## src/rtl/maze_pkg.sv

```systemverilog
// Shared constants and FSM encoding for the maze renderer.
// Included by every maze RTL file that needs grid sizes or state names.
package maze_pkg;
  localparam int MAZE_DIM     = 32;
  localparam int CELL_W       = 5;
  localparam int ADDR_W       = 10;
  localparam int COLOUR_W     = 3;
  localparam int COORD_W      = 10;
  localparam int DEF_CELL_PX  = 3;
  localparam int DEF_X_OFFSET = 32;
  localparam int DEF_Y_OFFSET = 12;

  typedef enum logic [2:0] {
    ST_IDLE,
    ST_READ,
    ST_WAIT,
    ST_DRAW,
    ST_DONE
  } state_t;
endpackage

```

## src/rtl/maze_cell_scanner.sv

```systemverilog
// Raster-order cell counter for the maze grid: clear, advance with row wrap,
// and a flag marking the final cell of the grid.
module maze_cell_scanner
  import maze_pkg::*;
(
  input  logic              clk,
  input  logic              resetn,
  input  logic              clr,
  input  logic              inc,
  output logic [CELL_W-1:0] cell_x,
  output logic [CELL_W-1:0] cell_y,
  output logic [CELL_W-1:0] next_x,
  output logic [CELL_W-1:0] next_y,
  output logic              last_cell
);
  localparam logic [CELL_W-1:0] CELL_MAX = CELL_W'(MAZE_DIM - 1);

  logic [CELL_W-1:0] cell_x_q, cell_x_d;
  logic [CELL_W-1:0] cell_y_q, cell_y_d;

  always_comb begin
    next_x   = (cell_x_q == CELL_MAX) ? '0 : cell_x_q + 1'b1;
    next_y   = (cell_x_q == CELL_MAX) ? cell_y_q + 1'b1 : cell_y_q;
    cell_x_d = cell_x_q;
    cell_y_d = cell_y_q;
    if (clr) begin
      cell_x_d = '0;
      cell_y_d = '0;
    end else if (inc) begin
      cell_x_d = next_x;
      cell_y_d = next_y;
    end
  end

  always_ff @(posedge clk) begin
    if (!resetn) begin
      cell_x_q <= '0;
      cell_y_q <= '0;
    end else begin
      cell_x_q <= cell_x_d;
      cell_y_q <= cell_y_d;
    end
  end

  assign cell_x    = cell_x_q;
  assign cell_y    = cell_y_q;
  assign last_cell = (cell_x_q == CELL_MAX) && (cell_y_q == CELL_MAX);
endmodule

```

## src/rtl/draw_maze_vga.sv

```systemverilog
// Redraws the whole maze to a VGA adapter: per cell, read mazeRAM, wait one
// cycle for data, then plot a CELL_PX x CELL_PX square; all outputs registered.
module draw_maze_vga
  import maze_pkg::*;
#(
  parameter int CELL_PX  = DEF_CELL_PX,
  parameter int X_OFFSET = DEF_X_OFFSET,
  parameter int Y_OFFSET = DEF_Y_OFFSET
) (
  input  logic          clk,
  input  logic          resetn,
  input  logic          start,
  output logic [9:0]    ram_address,
  input  logic [2:0]    ram_q,
  output logic [7:0]    vga_x,
  output logic [6:0]    vga_y,
  output logic [2:0]    vga_colour,
  output logic          plot,
  output logic          busy,
  output logic          done
);
  localparam int PX_W = (CELL_PX > 1) ? $clog2(CELL_PX) : 1;
  localparam logic [PX_W-1:0] PX_LAST = PX_W'(CELL_PX - 1);

  state_t                state_q, state_d;
  logic [PX_W-1:0]       px_q, px_d, py_q, py_d;
  logic [COLOUR_W-1:0]   colour_q, colour_d;
  logic [ADDR_W-1:0]     ram_address_q, ram_address_d;
  logic [7:0]            vga_x_q, vga_x_d;
  logic [6:0]            vga_y_q, vga_y_d;
  logic                  plot_q, plot_d;
  logic                  busy_q, busy_d;
  logic                  done_q, done_d;

  logic                  scan_clr, scan_inc, last_cell;
  logic [CELL_W-1:0]     cell_x, cell_y, next_x, next_y;
  logic [COORD_W-1:0]    base_x, base_y, pix_x, pix_y;

  maze_cell_scanner u_scanner (
    .clk       (clk),
    .resetn    (resetn),
    .clr       (scan_clr),
    .inc       (scan_inc),
    .cell_x    (cell_x),
    .cell_y    (cell_y),
    .next_x    (next_x),
    .next_y    (next_y),
    .last_cell (last_cell)
  );

  // Cell origin on screen; kept wide so the truncation happens only at the ports.
  assign base_x = COORD_W'(X_OFFSET) + COORD_W'(CELL_PX) * COORD_W'(cell_x);
  assign base_y = COORD_W'(Y_OFFSET) + COORD_W'(CELL_PX) * COORD_W'(cell_y);

  always_comb begin
    state_d       = state_q;
    px_d          = px_q;
    py_d          = py_q;
    colour_d      = colour_q;
    ram_address_d = ram_address_q;
    vga_x_d       = vga_x_q;
    vga_y_d       = vga_y_q;
    plot_d        = 1'b0;
    busy_d        = busy_q;
    done_d        = done_q;
    scan_clr      = 1'b0;
    scan_inc      = 1'b0;
    pix_x         = base_x;
    pix_y         = base_y;

    case (state_q)
      ST_IDLE, ST_DONE: begin
        if (start) begin
          state_d       = ST_READ;
          scan_clr      = 1'b1;
          px_d          = '0;
          py_d          = '0;
          ram_address_d = '0;
          busy_d        = 1'b1;
          done_d        = 1'b0;
        end
      end
      ST_READ: state_d = ST_WAIT;
      ST_WAIT: begin
        state_d  = ST_DRAW;
        colour_d = ram_q;
        plot_d   = 1'b1;
        px_d     = '0;
        py_d     = '0;
      end
      ST_DRAW: begin
        if (px_q != PX_LAST) begin
          px_d   = px_q + 1'b1;
          plot_d = 1'b1;
        end else if (py_q != PX_LAST) begin
          px_d   = '0;
          py_d   = py_q + 1'b1;
          plot_d = 1'b1;
        end else begin
          px_d = '0;
          py_d = '0;
          if (last_cell) begin
            state_d = ST_DONE;
            busy_d  = 1'b0;
            done_d  = 1'b1;
          end else begin
            state_d       = ST_READ;
            scan_inc      = 1'b1;
            ram_address_d = {next_y, next_x};
          end
        end
      end
      default: state_d = ST_IDLE;
    endcase

    // Pixel coordinates follow the pixel counters of the cycle being plotted.
    if (plot_d) begin
      pix_x   = base_x + COORD_W'(px_d);
      pix_y   = base_y + COORD_W'(py_d);
      vga_x_d = pix_x[7:0];
      vga_y_d = pix_y[6:0];
    end
  end

  always_ff @(posedge clk) begin
    if (!resetn) begin
      state_q       <= ST_IDLE;
      px_q          <= '0;
      py_q          <= '0;
      colour_q      <= '0;
      ram_address_q <= '0;
      vga_x_q       <= '0;
      vga_y_q       <= '0;
      plot_q        <= 1'b0;
      busy_q        <= 1'b0;
      done_q        <= 1'b0;
    end else begin
      state_q       <= state_d;
      px_q          <= px_d;
      py_q          <= py_d;
      colour_q      <= colour_d;
      ram_address_q <= ram_address_d;
      vga_x_q       <= vga_x_d;
      vga_y_q       <= vga_y_d;
      plot_q        <= plot_d;
      busy_q        <= busy_d;
      done_q        <= done_d;
    end
  end

  assign ram_address = ram_address_q;
  assign vga_x       = vga_x_q;
  assign vga_y       = vga_y_q;
  assign vga_colour  = colour_q;
  assign plot        = plot_q;
  assign busy        = busy_q;
  assign done        = done_q;
endmodule

```

## config.mk

```make
export PLATFORM = ihp-sg13g2
export DESIGN_NAME = draw_maze_vga
export DESIGN_NICKNAME = d
export VERILOG_FILES = /design/src/rtl/maze_pkg.sv /design/src/rtl/maze_cell_scanner.sv /design/src/rtl/draw_maze_vga.sv
export SDC_FILE = /design/constraint.sdc
export NUM_CORES = 1
export LEC_CHECK = 0
export ABC_AREA = 1
export BUFFER_PORTS_ARGS = -buffer_cell sg13g2_buf_2
export CAP_MARGIN = 20
export CORE_MARGIN = 22
export CORE_UTILIZATION = 62
export DETAILED_ROUTE_END_ITERATION = 10
export PLACE_DENSITY = 0.85
export SLEW_MARGIN = 15
export SYNTH_ARGS = -nofsm -noshare
export SYNTH_HDL_FRONTEND = slang
export SYNTH_SLANG_ARGS = --single-unit
export TNS_END_PERCENT = 10
```

## constraint.sdc

```tcl
create_clock -name clk -period 2.4 [get_ports clk]
set_input_delay 0.72 -clock clk [delete_from_list [all_inputs] [get_ports clk]]
set_output_delay 0.72 -clock clk [all_outputs]
set_load 0.05 [all_outputs]
```

## ihp-sg13g2_excerpts/config.mk

```make
# Excerpt of ihp-sg13g2/config.mk
# A value set with ?= is a default, which the design's own settings replace.
export DONT_USE_CELLS += \
sg13g2_lgcp_1 \
sg13g2_sighold \
sg13g2_slgcp_1 \
sg13g2_dfrbp_2
export IO_PLACER_V ?= Metal2
export IO_PLACER_H ?= Metal3
export MIN_ROUTING_LAYER    ?= Metal2
export MAX_ROUTING_LAYER    ?= Metal5
```

## ihp-sg13g2_excerpts/tech.lef

```lef
# Excerpt of ihp-sg13g2/lef/sg13g2_tech.lef
LAYER Metal2
  TYPE ROUTING ;
  DIRECTION VERTICAL ;
  PITCH 0.48 ;
  WIDTH 0.20 ;
END Metal2
LAYER Metal3
  TYPE ROUTING ;
  DIRECTION HORIZONTAL ;
  PITCH 0.42 ;
  WIDTH 0.20 ;
END Metal3
LAYER Metal4
  TYPE ROUTING ;
  DIRECTION VERTICAL ;
  PITCH 0.48 ;
  WIDTH 0.20 ;
END Metal4
LAYER Metal5
  TYPE ROUTING ;
  DIRECTION HORIZONTAL ;
  PITCH 0.42 ;
  WIDTH 0.20 ;
END Metal5
# Excerpt of ihp-sg13g2/lef/sg13g2_stdcell.lef
SITE CoreSite
  CLASS CORE ;
  SIZE 0.48 BY 3.78 ;
END CoreSite
```

## ihp-sg13g2_excerpts/setRC.tcl

```tcl
# Excerpt of ihp-sg13g2/setRC.tcl
# Resistance in kohm and capacitance in pF, per um of wire. Final timing uses extracted values instead.
set_layer_rc -layer Metal2 -resistance 2.53519E-03 -capacitance 1.69121E-04
set_layer_rc -layer Metal3 -resistance 1.54329E-03 -capacitance 1.82832E-04
set_layer_rc -layer Metal4 -resistance 6.31424E-04 -capacitance 1.66454E-04
set_layer_rc -layer Metal5 -resistance 6.84051E-04 -capacitance 8.57431E-05
set_wire_rc -signal -resistance 2.07259E-03 -capacitance 1.73072E-04
set_wire_rc -clock -resistance 2.48603E-03 -capacitance 1.44812E-04
```

## ihp-sg13g2_excerpts/cells.lib

```liberty
/* Excerpt of the cell library that the flow read, with its values unchanged. It holds, for a
   selection of cell families, the type with the most total area after synthesis of run 1. It also
   covers part of the worst setup path after layout of run 1. Delay tables are given for some arcs
   of that path, cut to the rows and columns near its slews and loads. Other cells, attributes and
   tables are omitted. */
/* ihp-sg13g2/lib/sg13g2_stdcell_typ_1p20V_25C.lib */
library (sg13g2_stdcell_typ_1p20V_25C) {
  delay_model : table_lookup;
  capacitive_load_unit (1,pf);
  leakage_power_unit : "1pW";
  time_unit : "1ns";
  voltage_unit : "1V";
  nom_temperature : 25;
  nom_voltage : 1.2;
  operating_conditions (sg13g2_stdcell_typ_1p20V_25C) {
    process : 1;
    temperature : 25;
    voltage : 1.2;
  }
  lu_table_template (TIMING_DELAY_7x7ds1) {
    variable_1 : input_net_transition;
    variable_2 : total_output_net_capacitance;
  }
  cell (sg13g2_a21oi_1) {
    area : 9.072;
    cell_leakage_power : 114.477;
    pin (Y) {
      direction : "output";
      function : "!((A1*A2)+B1)";
      timing () {
        related_pin : "A1";
        timing_sense : negative_unate;
        timing_type : combinational;
        cell_rise (TIMING_DELAY_7x7ds1) {
          index_1 ("0.0186, 0.0966");
          index_2 ("0.001, 0.0234");
          values ( \
            "0.0469102, 0.178703", \
            "0.0726478, 0.211162" \
          );
        }
      }
    }
    pin (A1) {
      direction : "input";
      capacitance : 0.00301392;
      rise_capacitance : 0.00298592;
      fall_capacitance : 0.00304192;
    }
    pin (A2) {
      direction : "input";
      capacitance : 0.00304949;
      rise_capacitance : 0.00309582;
      fall_capacitance : 0.00300316;
    }
    pin (B1) {
      direction : "input";
      capacitance : 0.00287829;
      rise_capacitance : 0.0029488;
      fall_capacitance : 0.00280779;
    }
  }
  cell (sg13g2_buf_1) {
    area : 7.2576;
    pin (X) {
      direction : "output";
      function : "A";
      timing () {
        related_pin : "A";
        timing_sense : positive_unate;
        timing_type : combinational;
        cell_rise (TIMING_DELAY_7x7ds1) {
          index_1 ("0.0186, 0.0966, 0.174");
          index_2 ("0.0234, 0.039, 0.0648");
          values ( \
            "0.115315, 0.158891, 0.230819", \
            "0.149228, 0.192875, 0.26469", \
            "0.170779, 0.214343, 0.286279" \
          );
        }
      }
    }
    pin (A) {
      direction : "input";
      capacitance : 0.00226339;
      rise_capacitance : 0.00229273;
      fall_capacitance : 0.00223405;
    }
  }
  cell (sg13g2_dfrbpq_1) {
    area : 48.9888;
    cell_leakage_power : 510.516;
    pin (Q) {
      direction : "output";
      function : "IQ";
    }
    pin (CLK) {
      direction : "input";
      capacitance : 0.00276968;
      rise_capacitance : 0.00296935;
      fall_capacitance : 0.00253673;
    }
    pin (D) {
      direction : "input";
      capacitance : 0.00141962;
      rise_capacitance : 0.00140953;
      fall_capacitance : 0.00142972;
    }
    pin (RESET_B) {
      direction : "input";
      capacitance : 0.00508666;
      rise_capacitance : 0.00509659;
      fall_capacitance : 0.00507838;
    }
    ff (IQ,IQN) {
      clear : "RESET_B'";
      clocked_on : "CLK";
      next_state : "D";
    }
  }
  cell (sg13g2_inv_2) {
    area : 7.2576;
    pin (Y) {
      direction : "output";
      function : "!(A)";
      timing () {
        related_pin : "A";
        timing_sense : negative_unate;
        timing_type : combinational;
        cell_rise (TIMING_DELAY_7x7ds1) {
          index_1 ("0.0186, 0.0966, 0.174");
          index_2 ("0.001, 0.0468");
          values ( \
            "0.0178818, 0.0843021", \
            "0.0336635, 0.126716", \
            "0.0413265, 0.160105" \
          );
        }
      }
    }
    pin (A) {
      direction : "input";
      capacitance : 0.00567488;
      rise_capacitance : 0.0057764;
      fall_capacitance : 0.00557335;
    }
  }
  cell (sg13g2_nand2_1) {
    area : 7.2576;
    cell_leakage_power : 81.2456;
    pin (Y) {
      direction : "output";
      function : "!(A*B)";
    }
    pin (A) {
      direction : "input";
      capacitance : 0.00288593;
      rise_capacitance : 0.00292764;
      fall_capacitance : 0.00284422;
    }
    pin (B) {
      direction : "input";
      capacitance : 0.00297812;
      rise_capacitance : 0.00309603;
      fall_capacitance : 0.0028602;
    }
  }
  cell (sg13g2_nor2_1) {
    area : 7.2576;
    pin (Y) {
      direction : "output";
      function : "!(A+B)";
      timing () {
        related_pin : "B";
        timing_sense : negative_unate;
        timing_type : combinational;
        cell_fall (TIMING_DELAY_7x7ds1) {
          index_1 ("0.0186, 0.0966");
          index_2 ("0.001, 0.0234");
          values ( \
            "0.0219387, 0.0737406", \
            "0.0431965, 0.119781" \
          );
        }
      }
    }
    pin (A) {
      direction : "input";
      capacitance : 0.00304068;
      rise_capacitance : 0.00301218;
      fall_capacitance : 0.00306918;
    }
    pin (B) {
      direction : "input";
      capacitance : 0.00291906;
      rise_capacitance : 0.00299277;
      fall_capacitance : 0.00284534;
    }
  }
}
```

Yosys cells after proc, flatten, opt, wreduce, memory -nomap -nowiden
Cells that the tools add are included.

storage, ports and cells
  register bits = 48
  bits of input ports = 6
  output and inout bits = 31
  word-level logic and storage cells = 82

operators by class
  add/subtract/negate cells = 8
  $mul = 2
  equality and inequality tests = 13
  multiplexer cells = 38
  bitwise operators = 1
  reduce and logical (&&, ||, !) cells = 8

operators with widths
  cell                                                  number
  2-to-1 mux 10 bit                                     4
  one-hot mux 10 bit (2 select lines)                   1
  2-to-1 mux 1 bit                                      16
  multiplier 2 x 5 -> 7 bit (first input constant)      2
  inequality test 2 bit (second input constant)         7
  2-to-1 mux 3 bit                                      4
  one-hot mux 2 bit (3 select lines)                    2
  one-hot mux 3 bit (4 select lines)                    1
  adder 5 x 1 -> 5 bit (second input constant)          2
  equality test 5 bit (second input constant)           2
  2-to-1 mux 2 bit                                      5
  2-to-1 mux 5 bit                                      2
  AND reduction 5 bit                                   2
  adder 6 x 7 -> 8 bit (first input constant)           1
  adder 8 x 2 -> 8 bit                                  1
  adder 4 x 7 -> 7 bit (first input constant)           1
  adder 7 x 2 -> 7 bit                                  1
  equality test 3 x 2 -> 1 bit (second input constant)  2
  one-hot mux 1 bit (2 select lines)                    3
  adder 2 x 1 -> 2 bit (second input constant)          2
  OR reduction 2 bit                                    2
  equality test 3 x 1 -> 1 bit (second input constant)  1
  equality test 3 bit (second input constant)           1
  zero test 3 bit                                       1
  other kinds (4)                                       4

Depth between registers and ports, before layout
Gate-level depths: netlist of run 1.

  depth after elaboration = 6
  mapped depth = 16
  gate-level depth less buffers = 16

Modules after synthesis
From an unflattened synthesis of run 1, not the netlist that was laid out.

unflattened totals
  cells, all modules = 353
  area total of the unflattened synthesis = 4978.6 sq um

by module, submodules not included
  module             instances  cells each  area an instance (sq um)
  draw_maze_vga      1          279         3938.9
  maze_cell_scanner  1          74          1039.7

Least setup slack after synthesis of run 1
No wires, ideal clock.

  path type = input-to-reg
  start point = input start
  end point = register vga_x_q[5], in the netlist vga_x[5]
  library setup time = 119 ps
  data arrival time = 1523 ps
  required time = 2281 ps
  setup slack = 757 ps
  stages on the path = 12
  path buffers = 0
  cells stage by stage = nand2_2 -> nand3_1 -> nand2_1 -> xnor2_1 -> nor2_2 -> a21oi_2 -> nor2_2 -> nand2b_1 -> nand3_1 -> nand2_1 -> nor2_1 -> nor2_1

between the ends
  word-level cells in the longest chain between the ends = 3

RTL lines
  element                             RTL line              RTL
  from (decl)                         draw_maze_vga.sv:12   input logic start,
  2-to-1 mux 2 bit                    draw_maze_vga.sv:73   if (start) begin
  one-hot mux 2 bit (3 select lines)  draw_maze_vga.sv:71   case (state_q)
  adder 8 x 2 -> 8 bit                draw_maze_vga.sv:118  pix_x = base_x + COORD_W'(px_d);
  to (signal assigned)                draw_maze_vga.sv:143  vga_x_q <= vga_x_d;
  to (decl)                           draw_maze_vga.sv:29   logic [7:0] vga_x_q, vga_x_d;

No other way between the ends.
A chain may end at the register's enable or synchronous reset.

Worst setup path in the final report of run 1
  start point = register u_scanner.cell_x_q[1], in the netlist u_scanner.cell_x[1]
  end point = register u_scanner.cell_x_q[1], in the netlist u_scanner.cell_x[1]

between the ends
  word-level cells in the longest chain between the ends = 6
  elaborated cells on any way between the ends = 8

RTL lines
  element                 RTL line                                          RTL
  from (decl)             maze_cell_scanner.sv:18                           logic [CELL_W-1:0] cell_x_q, cell_x_d;
  from (signal assigned)  maze_cell_scanner.sv:40                           cell_x_q <= cell_x_d;
  equality test 5 bit     maze_cell_scanner.sv:22, maze_cell_scanner.sv:47
  logical AND 1 bit       maze_cell_scanner.sv:47                           assign last_cell = (cell_x_q == CELL_MAX) && (cell_y_q == CELL_MAX);
  2-to-1 mux 1 bit        draw_maze_vga.sv:102                              if (last_cell) begin
  2-to-1 mux 1 bit        draw_maze_vga.sv:95                               end else if (py_q != PX_LAST) begin
  2-to-1 mux 1 bit        draw_maze_vga.sv:92                               if (px_q != PX_LAST) begin
  2-to-1 mux 1 bit        draw_maze_vga.sv:71

Several ways; a longest one is shown, not always the timed one.

The excerpt's cells in the synthesized netlist of run 1
cells by type
  cell              number  area (sq um)
  dfrbpq_1          48      2351.5
  nand2_1           58      420.9
  a21oi_1           41      372.0
  nor2_1            19      137.9
  inv_2             4       29.0
  buf_1             3       21.8
  other types (23)  146     1377.0
  total             319     4710.0

Cell delays on the worst setup path of the routed design of run 1
Extracted parasitics: loads include the wires, and delays are computed at the effective capacitance, not at the whole load.

launch
  path type = reg-to-reg
  clock arrival at the launching flip-flop = 0.2185 ns

arc by arc
  cell      timing arc  edges         input wire delay (ns)  input transition (ns)  fanout  output load (pF)  arc delay (ns)
  dfrbpq_1  CLK to Q    rise to rise  0.0000                 0.0432                 6       0.0322            0.2578
  nand2_2   B to Y      rise to fall  0.0003                 0.1360                 6       0.0302            0.1416
  nor2_2    A to Y      fall to rise  0.0005                 0.1109                 3       0.0158            0.1154
  nand2_2   A to Y      rise to fall  0.0001                 0.0887                 5       0.0288            0.1186
  nor2_2    B to Y      fall to rise  0.0004                 0.1042                 1       0.0062            0.0718
  nand2_2   A to Y      rise to fall  0.0000                 0.0570                 3       0.0155            0.0730
  nor2_2    B to Y      fall to rise  0.0002                 0.0721                 2       0.0113            0.0808
  inv_1     A to Y      rise to fall  0.0001                 0.0699                 3       0.0127            0.0691
  nor2_2    B to Y      fall to rise  0.0001                 0.0541                 3       0.0137            0.0824
  nor2_1    B to Y      rise to fall  0.0002                 0.0763                 2       0.0067            0.0556
  inv_1     A to Y      fall to rise  0.0001                 0.0496                 2       0.0104            0.0591
  nor2_2    B to Y      rise to fall  0.0001                 0.0539                 4       0.0161            0.0532
  buf_1     A to X      fall to fall  0.0002                 0.0656                 8       0.0350            0.1542
  inv_2     A to Y      fall to rise  0.0002                 0.1140                 4       0.0137            0.0627
  buf_1     A to X      rise to rise  0.0001                 0.0497                 6       0.0269            0.1383
  nand2_1   A to Y      rise to fall  0.0004                 0.1157                 1       0.0044            0.0740
  a21oi_1   A1 to Y     fall to rise  0.0000                 0.0529                 1       0.0043            0.0780

end of the path
  data arrival time = 1.9072 ns
  required time = 2.4920 ns
  setup slack = 0.5848 ns

==> impl_metrics.env, run 1 <==
export IMPL_status="finished clean"
export IMPL_globalRoute_totalOverflow=0
export IMPL_initial_core_util_pct=65.19
export IMPL_worstSetupStartpointType="flop"
export IMPL_end_kind="flop"
export IMPL_viasPerCell=5.320
export IMPL_drv_slew=0
export IMPL_path_class="reg2reg"
export IMPL_die_w_um=131.2
export IMPL_finalCriticalPeriod_ns=1.815
export IMPL_grtUsageTotal_pct=6.598
export IMPL_worstReg2RegStart="u_scanner.cell_x[1]"
export IMPL_fin_skew_ns=0.004582
export IMPL_max_cap_violations=0
export IMPL_drv_fanout=0
export IMPL_clockBufferDepth=2
export IMPL_dieArea_sq_um=17200
export IMPL_min_from="vga_x[7]"
export IMPL_min_to="vga_x[7]"
export IMPL_drc=0
export IMPL_yosysSeqAreaShare_pct=49.92
export IMPL_synth_largest_type_area_fraction_pct=49.92
export IMPL_io_buffers=36
export IMPL_r2r_end="u_scanner.cell_x[1]"
export IMPL_reg2reg_depth=16
export IMPL_cp_top_family="simple AND/OR/NAND/NOR gates"
export IMPL_tightest_slew_ns=0.2791
export IMPL_cts_clk_slew_worst_paths_ns=0.04
export IMPL_clk_insertion_delay_late_ns=0.22
export IMPL_yosysUniqueCellTypes=29
export IMPL_grt_pass1_wl_mm=13.18
export IMPL_area_growth_syn_to_layout_pct=17.03
export IMPL_hold_buffers=0
export IMPL_cts_tree="done"
export IMPL_first_pass_iters=4
export IMPL_fill_cells=336
export IMPL_cts_resized=0
export IMPL_synth_area_top_cells="dfrbpq_1, nand2_1, a21oi_1, inv_1, o21ai_1"
export IMPL_synth_seq_cells=48
export IMPL_yosys_area_top_type="dfrbpq_1"
export IMPL_crit_path_top_delay_cell="dfrbpq_1"
export IMPL_grt_max_degree=9
export IMPL_ant_nets=0
export IMPL_drt_wl_total_mm=7.775
export IMPL_fin_area_sq_um=5512
export IMPL_synth_area_sq_um=4710
export IMPL_antenna_cells=0
export IMPL_layout_drive_gt1_share_pct=18.07
export IMPL_crit_fanout=8
export IMPL_drt_iter0_drc=99
export IMPL_wire_per_inst_um=18.73
export IMPL_min_period_over_period_pct=75.63
export IMPL_max_stage_delay_ns=0.26
export IMPL_fin_tns_setup_ns=0
export IMPL_core_area_sq_um=7225
export IMPL_critPathArrivalTime_ns=1.91
export IMPL_synth_top_flop_cell="dfrbpq_1"
export IMPL_htree_num_levels=3
export IMPL_worst_slack_ns=0.5848
export IMPL_placed_area_sq_um=5382
export IMPL_synth_most_common_cell="nand2_1"
export IMPL_crit_chain="nand2_2, nor2_2, nand2_2, nor2_2, nand2_2, nor2_2, inv_1, nor2_2, nor2_1, inv_1, nor2_2, buf_1, inv_2, buf_1, nand2_1, a21oi_1"
export IMPL_antenna_found_initial=0
export IMPL_peakVddDrop_mv=3.558
export IMPL_place_ws_ns=0.5227
export IMPL_p_per_area_nw_per_um2=372.0
export IMPL_hp_class="reg2reg"
export IMPL_leakage_nw=130.5
export IMPL_avgSynthCellArea_sq_um=14.77
export IMPL_dr_total_vias=2208
export IMPL_whs_path_depth=1
export IMPL_cts_sinks=48
export IMPL_grt_setup_unrepaired="no"
export IMPL_crit_top_cell="nor2_2"
export IMPL_cp_buffers_inverters=5
export IMPL_cp_required_ns=2.49
export IMPL_row_count=22
export IMPL_synthTopCellsByCount="nand2_1, dfrbpq_1, a21oi_1, inv_1, o21ai_1"
export IMPL_io_pin_count=37
export IMPL_synth_warnings=1
export IMPL_hold_viol=0
export IMPL_regToRegSetupSlack_ns=0.58
export IMPL_cts_buffers=9
export IMPL_synthesis_instances=319
export IMPL_max_freq_mhz=550.9
export IMPL_slew_headroom_pct=88.87
export IMPL_gp_congestion=0.5020
export IMPL_first_global_vias=2282
export IMPL_finalSetupViolCount=0
export IMPL_num_nets_final=423
export IMPL_dp_hpwl_mm=6.458
export IMPL_clockRootBuffer="buf_4"
export IMPL_post_cts_setup_buffer_count=0
export IMPL_die_h_um=131.2
export IMPL_p_total_mw=2.051
export IMPL_taps=0
-- metrics by stage --
| step | utilization (%) | instances | hold slack [ns] |
|---|---|---|---|
| floorplan | - | 366 | 0.2914 |
| global placement | 74.49 | 406 | 0.2659 |
| detailed placement | 74.49 | 406 | 0.2732 |
| CTS | 76.29 | 415 | 0.2854 |
| global route | 76.29 | 415 | 0.2964 |
| finish | 76.29 | 415 | 0.2805 |
-- kinds of logic after synthesis --
| kind of cell | synth area share (%) |
|---|---|
| compound gates | 14.17 |
| xor+xnor | 4.931 |
| buf+inv | 6.472 |
| flops | 49.92 |
| other cells | 0.1541 |
| simple gates | 24.35 |
-- per-layer routing --
layer,up-vias,track usage [%],wire [um]
Metal3,35,10.28,3508
Metal4,0,0,220
Metal1,1211,-,-
Metal2,962,16.91,4047
Metal5,-,0,0
-- cell type report --
| class | count | area (sq um) | share of cell area (%) |
|---|---|---|---|
| inverter | 42 | 235.9 | 4.279 |
| multi-input combinational | 222 | 2047 | 37.13 |
| sequential | 48 | 2351 | 42.66 |
| tie | 48 | 348.4 | 6.320 |
| clock buffer | 9 | 130.6 | 2.370 |
| timing repair buffer | 46 | 399.2 | 7.242 |
-- sequential cells by signal, indices dropped and copies added (netlist names) --
| register | cells |
|---|---|
| state_q | 3 |
| u_scanner.cell_x | 5 |
| vga_colour | 3 |
| vga_x | 8 |
| busy | 1 |
| ram_address | 10 |
| vga_y | 7 |
| plot | 1 |
| px_q | 2 |
| done | 1 |
| u_scanner.cell_y | 5 |
| py_q | 2 |
-- worst register-to-register path, stage by stage, from the launching register on --
cell	delay, ns
dfrbpq_1	0.26
nand2_2	0.14
nor2_2	0.12
nand2_2	0.12
nor2_2	0.07
nand2_2	0.07
nor2_2	0.08
inv_1	0.07
nor2_2	0.08
nor2_1	0.06
inv_1	0.06
nor2_2	0.05
buf_1	0.15
inv_2	0.06
buf_1	0.14
nand2_1	0.07
a21oi_1	0.08
-- layout by cell type (no fill, tap or decap), drive strengths merged --
master  synthesis  routed
nand2          67      67
buf             6      55
dfrbpq         48      48
tiehi           1      48
a21oi          44      44
inv            42      42
nor2           31      31
o21ai          20      20
nand3          19      19
xnor2          12      12
nor2b           8       8
nand2b          5       5
xor2            4       4
a22oi           4       4
nor3            2       2
a21o            1       1
nand4           1       1
or2             1       1
nand3b          1       1
a221oi          1       1
nor4            1       1
-- where the power goes --
| part | total, mW | internal, mW | switching [mW] |
|---|---|---|---|
| sequential | 1.26 | 1.22 | 0.0369 |
| combinational | 0.493 | 0.130 | 0.363 |
| clock | 0.297 | 0.138 | 0.159 |
-- how the worst max path moves through the flow --
| stage | start | to | slack [ns] | cells after the start |
|---|---|---|---|---|
| after floorplan | start | vga_x[5] | 0.76 | 12 |
| after global placement | start | vga_x[5] | 0.60 | 13 |
| after detailed placement | start | vga_x[5] | 0.52 | 13 |
| after CTS | u_scanner.cell_x[1] | u_scanner.cell_x[1] | 0.57 | 16 |
| after global routing | u_scanner.cell_x[1] | u_scanner.cell_x[2] | 0.35 | 16 |
| final | u_scanner.cell_x[1] | u_scanner.cell_x[1] | 0.58 | 16 |
(Power assumes the default switching activity.)
==> run 2, diff against run 1 <==
Settings changed: CORE_UTILIZATION 62 to 58, PLACE_DENSITY 0.85 to 0.8.
Clock period 2.4 ns to 1.8 ns, I/O delays scaled along.
==> run 2 against run 1 <==
Net effect:
- final cell count is 0.24% higher
- largest power group unchanged
- non-clock buffer count is 1 higher
- critical path type unchanged
- largest cell class unchanged
- sequential power is 33% higher
- register-to-register slack worse by 0.38 ns
- sequential share of layout area is 0.056 points lower
- core utilization is 5.6 points lower
- sequential cell count stayed put
==> impl_metrics.env, run 2 (synthesis results as in run 1) <==
export IMPL_max_cap_violations=0
export IMPL_internal_power_mw=1.992
export IMPL_use_metal3_pct=10.14
export IMPL_mostFrequentLayoutCell="nand2_1"
export IMPL_min_period_over_period_pct=88.53
export IMPL_cts_buffers=9
export IMPL_hold_viol=0
export IMPL_ant_nets=0
export IMPL_drv_fanout=0
export IMPL_clk_insertion_delay_late_ns=0.22
export IMPL_gp_congestion=0.4947
export IMPL_utilization_pct=70.73
export IMPL_min_to="vga_x[7]"
export IMPL_grt_pass1_wl_mm=12.93
export IMPL_fin_area_sq_um=5519
export IMPL_first_pass_iters=4
export IMPL_cts_resized=0
export IMPL_status="finished clean"
export IMPL_worstSetupStartpointType="flop"
export IMPL_whs_path_depth=1
export IMPL_regToRegSetupSlack_ns=0.21
export IMPL_antenna_cells=0
export IMPL_globalRoute_totalOverflow=0
export IMPL_drt_iter0_drc=84
export IMPL_tightest_slew_ns=0.2531
export IMPL_worstReg2RegStart="u_scanner.cell_x[3]"
export IMPL_leakage_nw=164.3
export IMPL_finalSetupViolCount=0
export IMPL_end_kind="flop"
export IMPL_final_cell_mix="nand2_1, dfrbpq_1, tiehi"
export IMPL_grtUsageTotal_pct=6.282
export IMPL_p_per_area_nw_per_um2=494.6
export IMPL_grt_max_degree=9
export IMPL_htree_num_levels=3
export IMPL_power_frac_seq_pct=61.6
export IMPL_reg2reg_depth=14
export IMPL_globalRoutemetal4Util_pct=0.1326
export IMPL_dr_total_vias=2152
export IMPL_die_h_um=134.1
export IMPL_slew_headroom_pct=89.91
export IMPL_post_cts_setup_buffer_count=0
export IMPL_top_usage_layer="Metal2"
export IMPL_num_nets_final=424
export IMPL_drc=0
export IMPL_fill_cells=392
export IMPL_hold_worst_slack_ns=0.2847
export IMPL_clockRootBuffer="buf_4"
export IMPL_cts_clk_slew_worst_paths_ns=0.05
export IMPL_grt_use_metal2_pct=15.54
export IMPL_viasPerCell=5.173
export IMPL_grt_setup_unrepaired="no"
export IMPL_dp_hpwl_mm=6.386
export IMPL_r2r_end="ram_address[7]"
export IMPL_initial_core_util_pct=60.36
export IMPL_pwr_share_clk_pct=14.5
export IMPL_clockBufferDepth=2
export IMPL_crit_start="u_scanner.cell_x[3]"
export IMPL_placed_area_sq_um=5389
export IMPL_dieArea_sq_um=17990
export IMPL_io_pin_count=37
export IMPL_antenna_found_initial=0
export IMPL_largest_reg_flops=10
export IMPL_fin_tns_setup_ns=0
export IMPL_pwr_share_comb_pct=23.9
export IMPL_first_global_vias=2286
export IMPL_taps=0
export IMPL_switching_share_pct=27.02
export IMPL_drv_slew=0
export IMPL_die_w_um=134.1
export IMPL_row_count=23
export IMPL_cts_sinks=48
export IMPL_max_freq_mhz=627.5
export IMPL_core_area_sq_um=7804
export IMPL_wire_per_inst_um=18.39
export IMPL_hp_class="reg2reg"
export IMPL_critPathArrivalTime_ns=1.69
export IMPL_cts_tree="done"
export IMPL_drt_wl_total_mm=7.652
export IMPL_layout_drive_gt1_share_pct=18.03
export IMPL_io_buffers=36
export IMPL_finalCriticalPeriod_ns=1.594
export IMPL_peakVddDrop_mv=5.545
export IMPL_dp_cells=407
export IMPL_min_from="vga_x[7]"
export IMPL_worst_slack_ns=0.2065
export IMPL_cp_required_ns=1.90
export IMPL_crit_fanout=8
export IMPL_area_growth_syn_to_layout_pct=17.18
export IMPL_path_class="reg2reg"
export IMPL_hold_buffers=0
export IMPL_fin_skew_ns=0.005010
export IMPL_place_ws_ns=0.1368
export IMPL_final_cells=416
export IMPL_p_total_mw=2.730
export IMPL_switchingPower_uw=737.6
==> run 2: cell types whose count changed in the layout (fill, tap and decap cells not counted), sizes merged <==
cell,before,now
buf,55,56
==> run 2: critical path, stage by stage, from the launching register on <==
cell and delay (ns):
dfrbpq_1 0.29, nand2_2 0.12, nor2_2 0.10, nand2_2 0.12
nor2_2 0.07, nand2_2 0.07, nor2_2 0.07, inv_1 0.07
nor2_2 0.07, nor2_1 0.05, inv_1 0.06, nor2_2 0.06
buf_1 0.16, nand3_1 0.09, a21oi_1 0.07
==> run 2: worst max-delay path by stage <==
stage	end	slack, ns	cells after the start
4_1_cts	ram_address[3]	0.19	14
3_5_place_dp	vga_x[5]	0.14	13
6_report	ram_address[7]	0.21	14
3_3_place_gp	vga_x[5]	0.18	13
2_1_floorplan	vga_x[5]	0.34	12
5_1_grt	u_scanner.cell_y[3]	0.04	14
==> run 2: layout make-up <==
| cell class | count | area (sq um) | area share, % |
|---|---|---|---|
| Inverter | 42 | 235.9 | 4.274 |
| Sequential cell | 48 | 2351 | 42.60 |
| Clock buffer | 9 | 130.6 | 2.367 |
| Timing Repair Buffer | 47 | 406.4 | 7.364 |
| Tie cell | 48 | 348.4 | 6.312 |
| Multi-Input combinational cell | 222 | 2047 | 37.08 |
==> run 2: routing by layer <==
layer,vias to the layer above,wire length [um]
Metal5,-,0
Metal4,0,195
Metal3,29,3505
Metal2,912,3952
Metal1,1211,-
==> run 2: power groups by stage <==
stage          logic, mW  clock network (mW)  registers (mW)
2_1_floorplan      0.293                   0            1.87
3_3_place_gp       0.655                   0            1.70
3_5_place_dp       0.659                   0            1.70
4_1_cts            0.661               0.415            1.68
5_1_grt            0.727               0.446            1.69
6_report           0.652               0.396            1.68
==> run 3, diff against run 2 <==
Settings changed: SETUP_SLACK_MARGIN from default to 0.3.
==> run 3 against run 2 <==
Net effect:
- combinational power rose by 8.7%
- power up 2.2%
- critical path depth down 1
- setup slack better by 0.15 ns
- highest routed layer unchanged
- non-clock buffer count increased by 21
- clock-buffer cell count did not move
- clock power is essentially flat
- first-iteration DRC count rose by 42%
- via count up 4.7%
==> impl_metrics.env, run 3 (synthesis results as in run 1) <==
export IMPL_cp_required_ns=1.91
export IMPL_p_total_mw=2.789
export IMPL_finalCriticalPeriod_ns=1.439
export IMPL_io_buffers=36
export IMPL_pwr_share_comb_pct=25.4
export IMPL_min_from="vga_x[7]"
export IMPL_finalSetupViolCount=0
export IMPL_crit_fanout=6
export IMPL_drc=0
export IMPL_taps=0
export IMPL_dr_total_vias=2253
export IMPL_worstSetupStartpointType="primary input"
export IMPL_multiInputGateArea_sq_um=2063
export IMPL_leakage_nw=153.9
export IMPL_cts_buffers=9
export IMPL_fill_cells=386
export IMPL_hold_buffers=0
export IMPL_p_per_area_nw_per_um2=488.1
export IMPL_drt_iter0_drc=119
export IMPL_fin_skew_ns=0.005106
export IMPL_max_cap_violations=0
export IMPL_dieArea_sq_um=17990
export IMPL_mostFrequentLayoutCell="nand2_1"
export IMPL_hp_class="reg2reg"
export IMPL_die_w_um=134.1
export IMPL_io_pin_count=37
export IMPL_first_global_vias=2292
export IMPL_first_pass_iters=4
export IMPL_fin_tns_setup_ns=0
export IMPL_r2r_end="u_scanner.cell_x[1]"
export IMPL_clockRootBuffer="buf_4"
export IMPL_reg2reg_depth=15
export IMPL_grt_pass1_wl_mm=13.02
export IMPL_ant_nets=0
export IMPL_slew_headroom_pct=92.30
export IMPL_globalRoute_totalOverflow=0
export IMPL_cts_sinks=48
export IMPL_viasPerCell=5.156
export IMPL_drv_slew=0
export IMPL_end_kind="flop"
export IMPL_row_count=23
export IMPL_htree_num_levels=3
export IMPL_final_cell_mix="nand2_1, tiehi, dfrbpq_1"
export IMPL_regToRegSetupSlack_ns=0.39
export IMPL_worst_slack_ns=0.3608
export IMPL_endpoint="vga_y[5]"
export IMPL_grt_setup_unrepaired="yes"
export IMPL_switching_share_pct=27.30
export IMPL_path_class="in2reg"
export IMPL_peakVddDrop_mv=5.513
export IMPL_wire_per_inst_um=18.32
export IMPL_drt_wl_total_mm=8.007
export IMPL_antenna_found_initial=0
export IMPL_worstReg2RegStart="u_scanner.cell_x[2]"
export IMPL_gp_congestion=0.4947
export IMPL_grt_max_degree=9
export IMPL_crit_start="start"
export IMPL_dp_hpwl_mm=6.386
export IMPL_tightest_slew_ns=0.1930
export IMPL_place_ws_ns=0.1368
export IMPL_critPathArrivalTime_ns=1.55
export IMPL_switchingPower_uw=761.3
export IMPL_area_growth_syn_to_layout_pct=21.30
export IMPL_initial_core_util_pct=60.36
export IMPL_hold_worst_slack_ns=0.2847
export IMPL_status="finished clean"
export IMPL_drv_fanout=0
export IMPL_hold_viol=0
export IMPL_power_frac_seq_pct=60.3
export IMPL_largest_reg_flops=10
export IMPL_die_h_um=134.1
export IMPL_grtUsageTotal_pct=6.316
export IMPL_clk_insertion_delay_late_ns=0.22
export IMPL_max_freq_mhz=694.8
export IMPL_antenna_cells=0
export IMPL_cts_clk_slew_worst_paths_ns=0.04
export IMPL_layout_drive_gt1_share_pct=19.91
export IMPL_clockBufferDepth=2
export IMPL_core_area_sq_um=7804
export IMPL_internal_power_mw=2.027
export IMPL_num_nets_final=445
export IMPL_cts_tree="done"
export IMPL_min_period_over_period_pct=79.95
export IMPL_pwr_share_clk_pct=14.2
export IMPL_seqCellArea_sq_um=2359
## run 3: worst min path at each step
stage,to,cells past startpoint
after floorplan,vga_y[6],2
after global placement,vga_x[7],1
after detailed placement,vga_x[7],1
after CTS,vga_x[7],1
after global routing,vga_x[7],1
final,vga_x[7],1
## run 3: repair_timing
item,4_1_cts,5_1_grt
resized for setup,4,8
setup buffers,2,19
pin swaps,1,8
hold endpoints to repair,0,0
endpoints found under the setup margin,16,28
## run 3: worst max-delay path, stage by stage
cell and delay [ns]:
buf_2 0.07, nand2_2 0.06, buf_1 0.09, nand3_1 0.11
a21oi_2 0.10, nor2b_2 0.14, a21oi_2 0.08, nor2b_2 0.07
nor2_2 0.05, or2_1 0.12, nand2_1 0.04, nand2_1 0.05
nand2_1 0.03
## run 3: layer usage
metal,global-route usage (%),wire length (um),share of wire (%)
Metal3,10.16,3567,45
Metal2,15.67,4279,53
Metal5,0,0,0
Metal4,0.1326,161,2.0
## run 3: final cells by class
cell class | count | area share [%]
clock buffer | 9 | 2.286
inverter | 42 | 4.128
multi-input combinational | 222 | 36.11
sequential | 48 | 41.28
tie | 48 | 6.097
timing repair buffer | 68 | 10.10
## run 3: stage by stage
step | instance area [sq um] | util (%) | instances
floorplan | 5051 | - | 366
global placement | 5389 | 69.05 | 407
detailed placement | 5389 | 69.05 | 407
CTS | 5541 | 71.01 | 418
global route | 5714 | 73.22 | 437
finish | 5714 | 73.22 | 437
## run 3: power groups by stage
stage,Combinational [mW],Clock [mW],Sequential (mW)
floorplan,0.293,0,1.87
global placement,0.655,0,1.70
detailed placement,0.659,0,1.70
CTS,0.662,0.415,1.68
global route,0.781,0.446,1.69
finish,0.709,0.397,1.68
